==> src/rtl/relprime_sequencer.sv <==
// relprime_sequencer: finds the smallest m >= M_START with gcd(n, m) == 1.
// Euclid by repeated subtraction, one subtraction per cycle; the candidate m
// is sequenced internally and bumped after each failed gcd.
// Optional build macro: RELPRIME_CYCLE_COUNT_EN adds a 32-bit busy-cycle
// counter on output port 'cycles'.
module relprime_sequencer #(
    parameter int               WIDTH   = 16,
    parameter logic [WIDTH-1:0] M_START = 2
) (
    input  logic             CLK,
    input  logic             reset,
    input  logic             start,
    input  logic [WIDTH-1:0] register_value,
    output logic             busy,
    output logic             done,
    output logic             error,
`ifdef RELPRIME_CYCLE_COUNT_EN
    output logic [31:0]      cycles,
`endif
    output logic [WIDTH-1:0] out
);

    typedef enum logic [2:0] {
        S_IDLE  = 3'd0,
        S_LOAD  = 3'd1,
        S_GCD   = 3'd2,
        S_CHECK = 3'd3,
        S_DONE  = 3'd4
    } state_e;

    localparam logic [WIDTH-1:0] ONE  = {{(WIDTH-1){1'b0}}, 1'b1};
    localparam logic [WIDTH-1:0] ZERO = '0;
    localparam logic [WIDTH-1:0] ONES = '1;

    state_e           state_q, state_d;
    logic [WIDTH-1:0] n_q, n_d;
    logic [WIDTH-1:0] m_q, m_d;
    logic [WIDTH-1:0] a_q, a_d;
    logic [WIDTH-1:0] b_q, b_d;
    logic [WIDTH-1:0] out_q, out_d;
    logic             err_q, err_d;
    logic             accept;

    assign accept = (state_q == S_IDLE) && start;

    // State and datapath registers; reset clears everything so nothing partial leaks out
    always_ff @(posedge CLK) begin
        if (reset) begin
            state_q <= S_IDLE;
            n_q     <= '0;
            m_q     <= '0;
            a_q     <= '0;
            b_q     <= '0;
            out_q   <= '0;
            err_q   <= 1'b0;
        end else begin
            state_q <= state_d;
            n_q     <= n_d;
            m_q     <= m_d;
            a_q     <= a_d;
            b_q     <= b_d;
            out_q   <= out_d;
            err_q   <= err_d;
        end
    end

    // Next-state logic
    always_comb begin
        state_d = state_q;
        case (state_q)
            S_IDLE:  if (start) state_d = S_LOAD;
            S_LOAD:  state_d = (n_q == ZERO) ? S_DONE : S_GCD;
            S_GCD:   if (a_q == b_q) state_d = S_CHECK;
            S_CHECK: begin
                if (a_q == ONE)       state_d = S_DONE;
                else if (m_q == ONES) state_d = S_DONE;
                else                  state_d = S_LOAD;
            end
            S_DONE:  state_d = S_IDLE;
            default: state_d = S_IDLE;
        endcase
    end

    // FSM outputs decoded from the registered state
    always_comb begin
        busy = (state_q != S_IDLE);
        done = (state_q == S_DONE);
    end

    // Subtract/compare datapath; the a/b compare selects the direction so
    // the unsigned subtraction never underflows
    always_comb begin
        n_d   = n_q;
        m_d   = m_q;
        a_d   = a_q;
        b_d   = b_q;
        out_d = out_q;
        err_d = err_q;
        case (state_q)
            S_IDLE: begin
                if (start) begin
                    n_d   = register_value;
                    m_d   = M_START;
                    out_d = '0;
                    err_d = 1'b0;
                end
            end
            S_LOAD: begin
                if (n_q == ZERO) begin
                    err_d = 1'b1;      // gcd(0, m) = m, never 1
                end else begin
                    a_d = n_q;
                    b_d = m_q;
                end
            end
            S_GCD: begin
                if (a_q > b_q)      a_d = a_q - b_q;
                else if (a_q < b_q) b_d = b_q - a_q;
            end
            S_CHECK: begin
                if (a_q == ONE)       out_d = m_q;
                else if (m_q == ONES) err_d = 1'b1;   // candidate would wrap
                else                  m_d   = m_q + ONE;
            end
            default: ;
        endcase
    end

`ifdef RELPRIME_CYCLE_COUNT_EN
    logic [31:0] cyc_q, cyc_d;

    // Busy-cycle counter. The accepting edge loads 1 so the count tracks the
    // busy cycle being entered; DONE is therefore already included while
    // done is high, and the value freezes on return to IDLE.
    always_comb begin
        cyc_d = cyc_q;
        if (accept)
            cyc_d = 32'd1;
        else if ((state_q != S_IDLE) && (state_d != S_IDLE) && (cyc_q != 32'hFFFF_FFFF))
            cyc_d = cyc_q + 32'd1;
    end

    // Counter register
    always_ff @(posedge CLK) begin
        if (reset) cyc_q <= '0;
        else       cyc_q <= cyc_d;
    end

    assign cycles = cyc_q;
`endif

    assign error = err_q;
    assign out   = out_q;

endmodule
==> config.mk <==
export PLATFORM = ihp-sg13g2
export DESIGN_NAME = relprime_sequencer
export DESIGN_NICKNAME = d
export VERILOG_FILES = /design/src/rtl/relprime_sequencer.sv
export SDC_FILE = /design/constraint.sdc
export NUM_CORES = 1
export LEC_CHECK = 0
export ABC_CLOCK_PERIOD_IN_PS = 2500
export BUFFER_PORTS_ARGS = -buffer_cell sg13g2_buf_2
export CORE_ASPECT_RATIO = 1.4
export CORE_UTILIZATION = 43
export CTS_CLUSTER_SIZE = 5
export DETAILED_ROUTE_END_ITERATION = 6
export SYNTH_ARGS = -nofsm -noshare
export SYNTH_HDL_FRONTEND = slang
export SYNTH_SLANG_ARGS = --single-unit
==> constraint.sdc <==
create_clock -name CLK -period 2.5 [get_ports CLK]
set_clock_uncertainty 0.2 [all_clocks]
set_input_delay 0.375 -clock CLK [delete_from_list [all_inputs] [get_ports CLK]]
set_output_delay 0.375 -clock CLK [all_outputs]
set_load 0.01 [all_outputs]
==> ihp-sg13g2_excerpts/config.mk <==
# Some lines of ihp-sg13g2/config.mk
# The design's config.mk overrides what is set with ?=.
export DONT_USE_CELLS += \
sg13g2_lgcp_1 \
sg13g2_sighold \
sg13g2_slgcp_1 \
sg13g2_dfrbp_2
export MIN_ROUTING_LAYER    ?= Metal2
export MAX_ROUTING_LAYER    ?= Metal5
==> ihp-sg13g2_excerpts/tech.lef <==
# Some lines of ihp-sg13g2/lef/sg13g2_tech.lef
LAYER Metal1
  TYPE ROUTING ;
  DIRECTION HORIZONTAL ;
  PITCH 0.42 ;
  WIDTH 0.16 ;
END Metal1
LAYER Metal2
  TYPE ROUTING ;
  DIRECTION VERTICAL ;
  PITCH 0.48 ;
  WIDTH 0.20 ;
END Metal2
LAYER Metal3
  TYPE ROUTING ;
  DIRECTION HORIZONTAL ;
  PITCH 0.42 ;
  WIDTH 0.20 ;
END Metal3
LAYER Metal4
  TYPE ROUTING ;
  DIRECTION VERTICAL ;
  PITCH 0.48 ;
  WIDTH 0.20 ;
END Metal4
LAYER Metal5
  TYPE ROUTING ;
  DIRECTION HORIZONTAL ;
  PITCH 0.42 ;
  WIDTH 0.20 ;
END Metal5
# Some lines of ihp-sg13g2/lef/sg13g2_stdcell.lef
SITE CoreSite
  CLASS CORE ;
  SIZE 0.48 BY 3.78 ;
END CoreSite
==> ihp-sg13g2_excerpts/setRC.tcl <==
# Some lines of ihp-sg13g2/setRC.tcl
# kohm/um and pF/um, for estimates until the routed wires are extracted.
set_layer_rc -layer Metal2 -resistance 2.53519E-03 -capacitance 1.69121E-04
set_layer_rc -layer Metal3 -resistance 1.54329E-03 -capacitance 1.82832E-04
set_layer_rc -layer Metal4 -resistance 6.31424E-04 -capacitance 1.66454E-04
set_layer_rc -layer Metal5 -resistance 6.84051E-04 -capacitance 8.57431E-05
set_wire_rc -signal -resistance 2.07259E-03 -capacitance 1.73072E-04
set_wire_rc -clock -resistance 2.48603E-03 -capacitance 1.44812E-04
==> ihp-sg13g2_excerpts/cells.lib <==
/* Excerpt of the cell library that the flow read, with its values unchanged. It holds, for a
   selection of cell families, the type with the most instances after synthesis of the first run. It
   also covers part of the worst setup path after synthesis of the first run. Some of that path's
   arcs have their delay table, in full. Everything else is left out. */
/* ihp-sg13g2/lib/sg13g2_stdcell_typ_1p20V_25C.lib */
library (sg13g2_stdcell_typ_1p20V_25C) {
  delay_model : table_lookup;
  capacitive_load_unit (1,pf);
  leakage_power_unit : "1pW";
  time_unit : "1ns";
  voltage_unit : "1V";
  nom_temperature : 25;
  nom_voltage : 1.2;
  operating_conditions (sg13g2_stdcell_typ_1p20V_25C) {
    process : 1;
    temperature : 25;
    voltage : 1.2;
  }
  lu_table_template (TIMING_DELAY_7x7ds1) {
    variable_1 : input_net_transition;
    variable_2 : total_output_net_capacitance;
  }
  cell (sg13g2_a21oi_1) {
    area : 9.072;
    cell_leakage_power : 114.477;
    pin (Y) {
      direction : "output";
      function : "!((A1*A2)+B1)";
    }
    pin (A1) {
      direction : "input";
      capacitance : 0.00301392;
    }
    pin (A2) {
      direction : "input";
      capacitance : 0.00304949;
    }
    pin (B1) {
      direction : "input";
      capacitance : 0.00287829;
    }
  }
  cell (sg13g2_dfrbpq_1) {
    area : 48.9888;
    cell_leakage_power : 510.516;
    pin (Q) {
      direction : "output";
      function : "IQ";
    }
    pin (CLK) {
      direction : "input";
      capacitance : 0.00276968;
    }
    pin (D) {
      direction : "input";
      capacitance : 0.00141962;
    }
    pin (RESET_B) {
      direction : "input";
      capacitance : 0.00508666;
    }
    ff (IQ,IQN) {
      clear : "RESET_B'";
      clocked_on : "CLK";
      next_state : "D";
    }
  }
  cell (sg13g2_nand2_1) {
    area : 7.2576;
    cell_leakage_power : 81.2456;
    pin (Y) {
      direction : "output";
      function : "!(A*B)";
    }
    pin (A) {
      direction : "input";
      capacitance : 0.00288593;
    }
    pin (B) {
      direction : "input";
      capacitance : 0.00297812;
    }
  }
  cell (sg13g2_nand4_1) {
    area : 10.8864;
    pin (Y) {
      direction : "output";
      function : "!(A*B*C*D)";
      timing () {
        related_pin : "C";
        timing_sense : negative_unate;
        timing_type : combinational;
        cell_fall (TIMING_DELAY_7x7ds1) {
          index_1 ("0.0186, 0.0966, 0.174, 0.3294, 0.6408, 1.263, 2.5074");
          index_2 ("0.001, 0.0234, 0.039, 0.0648, 0.108, 0.18, 0.3");
          values ( \
            "0.0791897, 0.257114, 0.379621, 0.581898, 0.920276, 1.48483, 2.42468", \
            "0.10484, 0.287102, 0.410026, 0.612881, 0.951772, 1.51633, 2.45636", \
            "0.122763, 0.31317, 0.436788, 0.639716, 0.978718, 1.5433, 2.48382", \
            "0.149237, 0.359991, 0.487556, 0.692292, 1.03187, 1.59691, 2.53813", \
            "0.184844, 0.43981, 0.57861, 0.793643, 1.13878, 1.70466, 2.64554", \
            "0.231357, 0.56474, 0.728882, 0.968928, 1.3381, 1.91894, 2.86522", \
            "0.305536, 0.750595, 0.96008, 1.24848, 1.67121, 2.30329, 3.28792" \
          );
        }
      }
    }
    pin (A) {
      direction : "input";
      capacitance : 0.00287103;
    }
    pin (B) {
      direction : "input";
      capacitance : 0.00301034;
    }
    pin (C) {
      direction : "input";
      capacitance : 0.00302907;
    }
    pin (D) {
      direction : "input";
      capacitance : 0.00299934;
    }
  }
  cell (sg13g2_nor2_1) {
    area : 7.2576;
    cell_leakage_power : 82.9235;
    pin (Y) {
      direction : "output";
      function : "!(A+B)";
    }
    pin (A) {
      direction : "input";
      capacitance : 0.00304068;
    }
    pin (B) {
      direction : "input";
      capacitance : 0.00291906;
    }
  }
  cell (sg13g2_o21ai_1) {
    area : 9.072;
    cell_leakage_power : 126.64;
    pin (Y) {
      direction : "output";
      function : "!((A1+A2)*B1)";
    }
    pin (A1) {
      direction : "input";
      capacitance : 0.00337155;
    }
    pin (A2) {
      direction : "input";
      capacitance : 0.0033406;
    }
    pin (B1) {
      direction : "input";
      capacitance : 0.00320963;
    }
  }
  cell (sg13g2_or4_1) {
    area : 14.5152;
    pin (X) {
      direction : "output";
      function : "(A+B+C+D)";
      timing () {
        related_pin : "B";
        timing_sense : positive_unate;
        timing_type : combinational;
        cell_fall (TIMING_DELAY_7x7ds1) {
          index_1 ("0.0186, 0.0966, 0.174, 0.3294, 0.6408, 1.263, 2.5074");
          index_2 ("0.001, 0.0234, 0.039, 0.0648, 0.108, 0.18, 0.3");
          values ( \
            "0.181325, 0.268258, 0.309495, 0.371542, 0.469797, 0.630878, 0.897487", \
            "0.207851, 0.294941, 0.336359, 0.39829, 0.496781, 0.65741, 0.924235", \
            "0.227657, 0.315357, 0.35701, 0.419156, 0.517663, 0.678368, 0.945088", \
            "0.258387, 0.349032, 0.391333, 0.45422, 0.553224, 0.714335, 0.981001", \
            "0.302247, 0.398725, 0.442148, 0.507058, 0.606433, 0.768389, 1.03559", \
            "0.357029, 0.466293, 0.512459, 0.57855, 0.680087, 0.842298, 1.10993", \
            "0.432133, 0.563084, 0.615348, 0.686853, 0.790873, 0.955316, 1.22272" \
          );
        }
      }
    }
    pin (A) {
      direction : "input";
      capacitance : 0.00258785;
    }
    pin (B) {
      direction : "input";
      capacitance : 0.00249715;
    }
    pin (C) {
      direction : "input";
      capacitance : 0.00246439;
    }
    pin (D) {
      direction : "input";
      capacitance : 0.00238229;
    }
  }
}
* Use of the excerpt's cells after synthesis of the first run
Cells by type:
- nand2_1 | count 91, area 660.4 sq um
- a21oi_1 | count 85, area 771.1 sq um
- dfrbpq_1 | count 84, area 4115.1 sq um
- nor2_1 | count 79, area 573.4 sq um
- o21ai_1 | count 54, area 489.9 sq um
- nand4_1 | count 11, area 119.8 sq um
- or4_1 | count 3, area 43.5 sq um
- other types (30) | count 371, area 3861.8 sq um
- total | count 778, area 10635.0 sq um

* Slew, load and delay along the worst setup path after synthesis of the first run
No wires, ideal clock.
Start of the path: path type register to register, clock arrival at the launching flip-flop 0.0000 ns
Arcs:
- dfrbpq_1 | timing arc CLK to Q, transitions rise to rise, input slew 0.0000 ns, load 0.0173 pF, cell delay 0.1948 ns, output arrival 0.1948 ns
- buf_16 | timing arc A to X, transitions rise to rise, input slew 0.0798 ns, load 0.0267 pF, cell delay 0.0907 ns, output arrival 0.2855 ns
- xnor2_1 | timing arc A to Y, transitions rise to rise, input slew 0.0235 ns, load 0.0117 pF, cell delay 0.1194 ns, output arrival 0.4050 ns
- nand2_2 | timing arc A to Y, transitions rise to fall, input slew 0.1260 ns, load 0.0082 pF, cell delay 0.0736 ns, output arrival 0.4786 ns
- or4_1 | timing arc B to X, transitions fall to fall, input slew 0.0548 ns, load 0.0057 pF, cell delay 0.2120 ns, output arrival 0.6906 ns
- a221oi_1 | timing arc A1 to Y, transitions fall to rise, input slew 0.0508 ns, load 0.0082 pF, cell delay 0.1830 ns, output arrival 0.8736 ns
- or3_2 | timing arc B to X, transitions rise to rise, input slew 0.1716 ns, load 0.0092 pF, cell delay 0.1565 ns, output arrival 1.0300 ns
- nand4_1 | timing arc C to Y, transitions rise to fall, input slew 0.0391 ns, load 0.0057 pF, cell delay 0.1236 ns, output arrival 1.1537 ns
- a21o_1 | timing arc A1 to X, transitions fall to fall, input slew 0.1188 ns, load 0.0036 pF, cell delay 0.1350 ns, output arrival 1.2887 ns
- buf_4 | timing arc A to X, transitions fall to fall, input slew 0.0298 ns, load 0.0164 pF, cell delay 0.0786 ns, output arrival 1.3672 ns
- a21oi_1 | timing arc A2 to Y, transitions fall to rise, input slew 0.0280 ns, load 0.0051 pF, cell delay 0.0826 ns, output arrival 1.4498 ns
- xnor2_1 | timing arc B to Y, transitions rise to rise, input slew 0.0730 ns, load 0.0051 pF, cell delay 0.1030 ns, output arrival 1.5528 ns
- mux2_1 | timing arc S to X, transitions rise to fall, input slew 0.0833 ns, load 0.0028 pF, cell delay 0.1717 ns, output arrival 1.7245 ns
- nand3_1 | timing arc A to Y, transitions fall to rise, input slew 0.0362 ns, load 0.0014 pF, cell delay 0.0322 ns, output arrival 1.7567 ns
End of the path: arrival time 1.7567 ns, data required time 2.1792 ns, setup slack 0.4225 ns

==> flow_summary.json, run 1 <==
{
  "dp_hpwl_um": 17700,
  "cts.sinks": 84,
  "synth-seq-cells": 84,
  "worstPathArrival_ns": 2.30,
  "initial_utilization_pct": 44.2,
  "fin_tns_setup_ns": 0,
  "vias_per_cell": 6.07,
  "drive_gt1_share_pct": 7.11,
  "fin_nets": 937,
  "cts_tree": "built",
  "tightest_slew_ns": 0.335,
  "ys_warn_count": 1,
  "synth_top_area_share_pct": 38.7,
  "status": "finished with violations",
  "area_growth_pct": 14.8,
  "hold_class": "in -> reg",
  "rsz0062_at_grt": "no",
  "fp.dieW_um": 168,
  "grt_pass1_wl_um": 34300,
  "dieArea_um2": 37100,
  "synthTopCellsByArea": "dfrbpq_1 39%, a21oi_1 7.3%, nand2_1 6.2%",
  "syn_area_um2": 10600,
  "worstPathMaxFanout": 7,
  "cts_buffers": 17,
  "wl_per_cell_um": 24.0,
  "routed_wl_um": 22300,
  "p_per_area_nw_per_um2": 458,
  "cap_violations": 0,
  "worst_slack_ns": 0.174,
  "drv_fanout": 1,
  "die_y_um": 221,
  "postPlaceCellArea_um2": 11400,
  "maxSlewHeadroom_pct": 86.6,
  "cts-root-buf": "buf_8",
  "setup_viol": 0,
  "metal2Wirelength_um": 11900,
  "drtIter0Drc": 296,
  "cellLeakagePower_nw": 781,
  "globalplace.congestion": 0.496,
  "clk_latency_ns": 0.30,
  "hold_viol_final": 0,
  "wl_metal4_um": 1050,
  "fin_crit_ns": 2.33,
  "track_usage_pct": 8.16,
  "htreeDepth": 4,
  "drc": 0,
  "core_area_um2": 24000,
  "grt_pass1_vias": 5278,
  "power_mw": 5.59,
  "clkTransAtPathRegs_ns": 0.03,
  "route.vias.total": 5633,
  "route.metal3.wl_um": 9280,
  "drt_pass1_iterations": 4,
  "critPathCaptureType": "register",
  "syn_area_per_cell_um2": 13.7,
  "vdd_ir_drop_max_uv": 5850,
  "grt_overflow": 0,
  "ios": 38,
  "nWellTaps": 0,
  "fmax_ghz": 0.430,
  "postRouteAntennaNets": 0,
  "drv_slew": 0,
  "seq_area_frac_synth_pct": 38.7,
  "violations": "max-fanout violations",
  "row_count": 48,
  "dp_slack_ns": 0.117,
  "path_class": "reg -> reg",
  "cts_buffer_depth": 2,
  "syn-instance-count": 778,
  "antenna_found_initial": 0,
  "synth_largest_area_cell": "dfrbpq_1",
  "min_period_over_period_pct": 93.0,
  "port_buffers": 37,
  "grt_start_max_net_pins": 17,
  "antenna_cells": 0,
  "required_ns": 2.47,
  "final_area_um2": 12200,
  "ys_types": 37,
  "startpoint_type": "register"
}
synth_stat cells:
master / instances
and4_1: 3
buf_8: 4
nor4_1: 11
inv_1: 36
tiehi: 1
buf_1: 38
nor2b_2: 1
nand3b_1: 2
nor2_2: 1
a21o_1: 14
buf_4: 4
nand2_2: 1
or3_2: 1
nor4_2: 2
nand3_1: 30
a21oi_1: 85
a221oi_1: 15
xnor2_1: 31
nor3_1: 21
o21ai_1: 54
nor2_1: 79
nand2b_1: 26
nand2_1: 91
buf_2: 16
buf_16: 2
a21oi_2: 1
a22oi_1: 27
mux2_1: 3
or3_1: 6
dfrbpq_1: 84
nor2b_1: 23
or2_1: 14
and3_1: 6
xor2_1: 7
or4_1: 3
nand4_1: 11
and2_1: 24
state kept, by name, indices dropped and copies added, names as in the netlist:
| signal | cells |
|---|---|
| m_q | 16 |
| error | 1 |
| b_q | 16 |
| n_q | 16 |
| out | 16 |
| state_q | 3 |
| a_q | 16 |
through the flow:
| step | cells | utilization, % | hold slack, ns |
|---|---|---|---|
| floorplan | 861 | - | 0.0820 |
| detailed placement | 895 | 47.3 | 0.0953 |
| global placement | 895 | 47.3 | 0.0905 |
| global route | 928 | 50.8 | 0.00663 |
| finish | 928 | 50.8 | 0.0451 |
| CTS | 924 | 50.6 | 0.0230 |
final timing paths:
| kind | from | to | slack, ns | cells past startpoint |
|---|---|---|---|---|
| worst min-delay path | register_value[14] | n_q[14] | 0.05 | 3 |
| worst min register to register | out[11] | out[11] | 0.11 | 2 |
| worst max-delay path | b_q[4] | b_q[14] | 0.17 | 12 |
| worst max register to register | b_q[4] | b_q[14] | 0.17 | 12 |
worst max-delay path, cell delays in order, from the launching register on:
cell	delay (ns)
dfrbpq_1	0.26
xnor2_1	0.17
nand2_2	0.09
or4_1	0.23
a221oi_1	0.24
or3_2	0.19
nand4_1	0.17
a221oi_1	0.26
buf_1	0.13
o21ai_1	0.07
nand3_1	0.07
nand3_1	0.09
o21ai_1	0.05
kinds of logic (layout without fill, tap and decap cells):
logic type	count (synthesis)	count (layout)	share of synthesized area (%)
buf+inv	100	167	8.09
other cells	1	84	0.0682
mux	3	3	0.512
simple gates	356	356	29.0
flops	84	84	38.7
xor+xnor	38	38	5.19
compound gates	196	196	18.5
per-layer routing:
metal / GRT usage (%) / share of wire [%]
Metal5: 0 / 0
Metal4: 0.124 / 4.7
Metal3: 11.7 / 42
Metal2: 22.1 / 54
report_power, final:
part           internal, mW  switching [mW]
sequential             2.01           0.112
clock                 0.972           0.457
combinational         0.791            1.25
total                  3.78            1.81
area by class of cell:
type                    instances  area [um2]
flip-flops and latches         84        4120
repair buffers                102         815
fillers                      1465       11800
tie cells                      84         610
inverters                      36         196
clock buffers                  17         749
clock inverters                12        65.3
multi-input cells             593        5660
cells in the final DEF, fill, tap and decap left out, types with 23 or more instances in the layout:
cell type,count
tiehi,84
o21ai_1,54
buf_1,61
nor2_1,79
nand2b_1,26
a22oi_1,27
and2_1,24
inv_1,48
nor2b_1,23
dfrbpq_1,84
a21oi_1,85
nand2_1,91
buf_2,41
xnor2_1,31
nand3_1,30
repair_timing:
item / in CTS / in global routing
setup endpoints to repair: 0 / 13
setup buffers: 0 / 4
resized for setup: 0 / 1
hold buffers: 0 / 0
Power figures use the tool's default switching activity.
==> inputs of run 2 (changes only) <==
--- a/config.mk
+++ b/config.mk
@@ -8,9 +8,11 @@
 export ABC_CLOCK_PERIOD_IN_PS = 2500
 export BUFFER_PORTS_ARGS = -buffer_cell sg13g2_buf_2
 export CORE_ASPECT_RATIO = 1.4
+export CORE_MARGIN = 22
 export CORE_UTILIZATION = 43
 export CTS_CLUSTER_SIZE = 5
 export DETAILED_ROUTE_END_ITERATION = 6
+export RECOVER_POWER = 25
 export SYNTH_ARGS = -nofsm -noshare
 export SYNTH_HDL_FRONTEND = slang
 export SYNTH_SLANG_ARGS = --single-unit
==> run 2 against run 1 <==
The run still ends with max-fanout violations unresolved. Via count increased by 1.6%. Register-to-register slack about the same. Utilization down 1.1 points. Design area fell by 0.12%. Combinational power about the same. Worst hold slack improved by 0.0041 ns. Critical path type unchanged.
==> flow_summary.json, run 2 (synthesized netlist as in run 1, its figures left out) <==
{
  "cap_violations": 0,
  "clk_latency_ns": 0.30,
  "area_growth_pct": 14.7,
  "reg2reg_to": "b_q[15]",
  "critPathCaptureType": "register",
  "track_usage_pct": 7.70,
  "min_from": "register_value[3]",
  "nWellTaps": 0,
  "startpoint_type": "register",
  "holdWs_ns": 0.0492,
  "grt_overflow": 0,
  "metal2_usage_pct": 21.6,
  "route.vias.total": 5724,
  "globalplace.congestion": 0.506,
  "layout_commonest_cell": "nand2_1",
  "cts_tree": "built",
  "worstPathArrival_ns": 2.29,
  "holdPathStages": 3,
  "hold_class": "in -> reg",
  "fin_crit_ns": 2.33,
  "violations": "max-fanout violations",
  "htreeDepth": 4,
  "final_cell_mix": "91 x nand2_1, 85 x a21oi_1, 84 x tiehi",
  "cts-root-buf": "buf_8",
  "setup_viol": 0,
  "min_period_over_period_pct": 93.2,
  "vdd_ir_drop_max_uv": 4940,
  "status": "finished with violations",
  "routed_wl_um": 22700,
  "cellLeakagePower_nw": 810,
  "row_count": 49,
  "r2r_slack_ns": 0.17,
  "power_mw": 5.63,
  "grt_start_max_net_pins": 17,
  "cts.sinks": 84,
  "fin_nets": 938,
  "final_area_um2": 12200,
  "worstPathMaxFanout": 7,
  "ios": 38,
  "grt_pass1_wl_um": 35500,
  "drv_fanout": 1,
  "worst_slack_ns": 0.170,
  "vias_per_cell": 6.16,
  "drive_gt1_share_pct": 5.71,
  "grt_pass1_vias": 5352,
  "postCtsHoldBufs": 0,
  "path_class": "reg -> reg",
  "clkTransAtPathRegs_ns": 0.03,
  "dieArea_um2": 40700,
  "antenna_found_initial": 0,
  "die_y_um": 230,
  "reg2regPathDepth": 11,
  "wl_per_cell_um": 24.4,
  "cts_buffer_depth": 2,
  "required_ns": 2.46,
  "drt_pass1_iterations": 4,
  "hold_viol_final": 0,
  "post-route-util_pct": 49.7,
  "drv_slew": 0,
  "port_buffers": 37,
  "cts_buffers": 17,
  "dp_slack_ns": 0.0823,
  "fp.dieW_um": 177,
  "core_area_um2": 24500,
  "tightest_slew_ns": 0.380,
  "antenna_cells": 0,
  "worstHoldEndpoint": "n_q[3]",
  "r2r_start": "b_q[4]",
  "dp_hpwl_um": 17900,
  "fmax_ghz": 0.429,
  "initial_utilization_pct": 43.3,
  "postPlaceCellArea_um2": 11400,
  "maxSlewHeadroom_pct": 84.9,
  "postRouteAntennaNets": 0,
  "drtIter0Drc": 299,
  "use_metal3_pct": 10.5,
  "drc": 0,
  "grt_most_used_layer": "Metal2",
  "p_per_area_nw_per_um2": 461,
  "use_metal4_pct": 0.136
}
[run 2: cell count changes in the layout (fill, tap and decap cells not counted), sizes merged]
| cell | before | now |
|---|---|---|
| buf | 119 | 120 |
[run 2: worst max-delay path by stage]
stage            from       to  cells past startpoint
3_3_place_gp   b_q[4]  b_q[15]                     11
3_5_place_dp   b_q[4]  b_q[15]                     11
4_1_cts        b_q[4]  b_q[15]                     11
2_1_floorplan  b_q[4]  b_q[13]                     13
5_1_grt        b_q[2]  b_q[15]                     11
6_report       b_q[4]  b_q[15]                     11
[run 2: final cells by class]
type	count	area, um2
Clock buffer	17	749
Clock inverter	12	65.3
Fill cell	1513	12300
Inverter	36	196
Multi-Input combinational cell	593	5650
Sequential cell	84	4120
Tie cell	84	610
Timing Repair Buffer	103	807
[run 2: critical path, cell delays in order (launching register included)]
cell and delay (ns):
dfrbpq_2 0.23, xnor2_1 0.18, nand2_2 0.09, or4_1 0.23
a221oi_1 0.25, or3_2 0.19, nand4_1 0.15, a221oi_1 0.24
o21ai_1 0.15, nand3_1 0.08, nand4_1 0.12, a21oi_1 0.09
[run 2: timing repair]
item                       in CTS  in global routing
setup buffers                   0                  4
gates resized for setup         0                  2
setup endpoints to repair       0                  2
[run 2: metrics by stage]
stage | TNS [ns] | instances
floorplan | 0 | 861
global placement | 0 | 896
detailed placement | 0 | 896
CTS | 0 | 925
global route | -0.0126 | 929
finish | 0 | 929
[run 2: routing by layer]
layer / part of all wire, % / routed length, um
Metal5: 0 / 0
Metal4: 4.3 / 976
Metal3: 41 / 9190
Metal2: 55 / 12500
[run 2: report_power, final]
part	internal [mW]	switching (mW)
Combinational	0.804	1.26
Sequential	2.01	0.110
Clock	0.971	0.464
==> inputs of run 3 (changes only) <==
--- a/config.mk
+++ b/config.mk
@@ -8,10 +8,11 @@
 export ABC_CLOCK_PERIOD_IN_PS = 2500
 export BUFFER_PORTS_ARGS = -buffer_cell sg13g2_buf_2
 export CORE_ASPECT_RATIO = 1.4
-export CORE_MARGIN = 22
+export CORE_MARGIN = 24
 export CORE_UTILIZATION = 43
 export CTS_CLUSTER_SIZE = 5
 export DETAILED_ROUTE_END_ITERATION = 6
+export PLACE_DENSITY = 0.71
 export RECOVER_POWER = 25
 export SYNTH_ARGS = -nofsm -noshare
 export SYNTH_HDL_FRONTEND = slang
==> run 3 against run 2 <==
The flow still finishes with violations (max-fanout violations). Design area shrank 0.12%. Non-clock buffer count did not move. Sequential share of layout area about the same. Via count fell by 0.79%. Total power decreased by 0.77%. Largest power group unchanged. Register-to-register slack barely moved. Combinational power hardly changed.
==> flow_summary.json, run 3 (synthesized netlist as in run 1, its figures left out) <==
{
  "status": "finished with violations",
  "violations": "max-fanout violations",
  "required_ns": 2.47,
  "maxSlewHeadroom_pct": 87.2,
  "fin_crit_ns": 2.33,
  "track_usage_pct": 6.99,
  "drv_fanout": 1,
  "final_area_um2": 12200,
  "dp_hpwl_um": 17300,
  "grt_pass1_wl_um": 34400,
  "cts_tree": "built",
  "fin_cells": 929,
  "route.vias.total": 5679,
  "nFillCells": 1475,
  "grt_overflow": 0,
  "dieArea_um2": 42400,
  "cts_buffers": 17,
  "tightest_slew_ns": 0.320,
  "globalplace.congestion": 0.482,
  "postCtsHoldBufs": 0,
  "register_area_um2": 4120,
  "antenna_found_initial": 0,
  "postRouteAntennaNets": 0,
  "cp_slowest_cell": "a221oi_1",
  "die_y_um": 234,
  "routed_wl_um": 21700,
  "post-cts-setup-buffers": 0,
  "p_comb_share_pct": 36.6,
  "fmax_ghz": 0.429,
  "pwr-share-seq_pct": 38.0,
  "worstPathArrival_ns": 2.31,
  "path_class": "reg -> reg",
  "pwr-share-clk_pct": 25.4,
  "multi_input_area_um2": 5650,
  "drtIter0Drc": 372,
  "antenna_cells": 0,
  "min_period_over_period_pct": 93.3,
  "final_cell_mix": "91 x nand2_1, 85 x a21oi_1, 84 x dfrbpq_1, 84 x tiehi",
  "fin_nets": 938,
  "power.switching_mw": 1.80,
  "setup_viol": 0,
  "drv_slew": 0,
  "ctsResizeCount": 0,
  "swShare_pct": 32.2,
  "cellLeakagePower_nw": 780,
  "p_per_area_nw_per_um2": 458,
  "clkTransAtPathRegs_ns": 0.03,
  "initial_utilization_pct": 44.2,
  "hold_class": "in -> reg",
  "core_area_um2": 24000,
  "ios": 38,
  "area_growth_pct": 14.6,
  "dp_cells": 898,
  "port_buffers": 37,
  "htreeDepth": 4,
  "cts.sinks": 84,
  "slowest_delay_ns": 0.27,
  "cell_internal_pwr_mw": 3.79,
  "critPathCaptureType": "register",
  "worstPathMaxFanout": 7,
  "grt_pass1_vias": 5460,
  "row_count": 48,
  "nWellTaps": 0,
  "fp.dieW_um": 181,
  "clk_latency_ns": 0.30,
  "vias_per_cell": 6.11,
  "cap_violations": 0,
  "postPlaceCellArea_um2": 11400,
  "layout_commonest_cell": "nand2_1",
  "wl_per_cell_um": 23.4,
  "vdd_ir_drop_max_uv": 6540,
  "cts-root-buf": "buf_8",
  "drc": 0,
  "grt_start_max_net_pins": 17,
  "hold_viol_final": 0,
  "worstPathCellList": "xnor2_1, buf_2, nand4_1, a221oi_1, or3_2, nand4_1, a21o_1, a21oi_1, xnor2_1, mux2_1, nand3_1",
  "cts_buffer_depth": 2,
  "drt_pass1_iterations": 4,
  "startpoint_type": "register",
  "drive_gt1_share_pct": 5.17
}
==> run 3: cell types whose count changed in the layout (fill, tap and decap cells not counted) <==
cell,delta
buf_1,+3
buf_2,-2
buf_4,-1
dfrbpq_1,+2
dfrbpq_2,-2
==> run 3: stage by stage <==
stage / hold slack (ns) / total power, mW / setup slack [ns] / TNS, ns / utilization, %
finish: 0.0349 / 5.58 / 0.167 / 0 / 50.7
global route: 0.00902 / 5.90 / -0.00498 / -0.00498 / 50.7
floorplan: 0.0820 / 3.72 / 0.422 / 0 / -
detailed placement: 0.0859 / 4.13 / 0.146 / 0 / 47.4
CTS: 0.00493 / 5.58 / 0.104 / 0 / 50.8
global placement: 0.0884 / 4.13 / 0.144 / 0 / 47.4
==> run 3: worst max-delay path, delay by kind of cell (launching register included) <==
family / cells / cell delay, ns
buf+inv: 1 / 0.14
mux: 1 / 0.19
xor+xnor: 2 / 0.31
simple gates: 4 / 0.53
compound gates: 3 / 0.60
flops: 1 / 0.26
==> run 3: power groups by stage <==
stage | clock network [mW] | registers [mW] | logic, mW
6_report | 1.42 | 2.12 | 2.04
5_1_grt | 1.49 | 2.14 | 2.27
4_1_cts | 1.44 | 2.12 | 2.01
3_5_place_dp | 0 | 2.14 | 2.00
3_3_place_gp | 0 | 2.13 | 1.99
2_1_floorplan | 0 | 2.07 | 1.65
==> run 3: layout make-up <==
cell class | instances | area share, %
multi-input combinational | 593 | 46.4
sequential | 84 | 33.8
timing repair buffer | 103 | 6.54
clock buffer | 17 | 6.15
tie | 84 | 5.00
inverter | 36 | 1.61
clock inverter | 12 | 0.536
==> run 3: metal layers <==
metal	global-route usage [%]	wire [um]	vias to the layer above
Metal1	-	-	2922
Metal5	0	7	-
Metal3	9.73	8520	198
Metal2	19.4	12000	2557
Metal4	0.0424	1140	2
==> run 3: path summary, 6_finish.rpt <==
path	start	to	slack [ns]	cells after the start
worst max-delay path	b_q[4]	b_q[13]	0.17	11
worst min-delay path	reset	n_q[9]	0.03	2
worst max register to register	b_q[4]	b_q[13]	0.17	11
worst min register to register	m_q[5]	out[5]	0.10	2
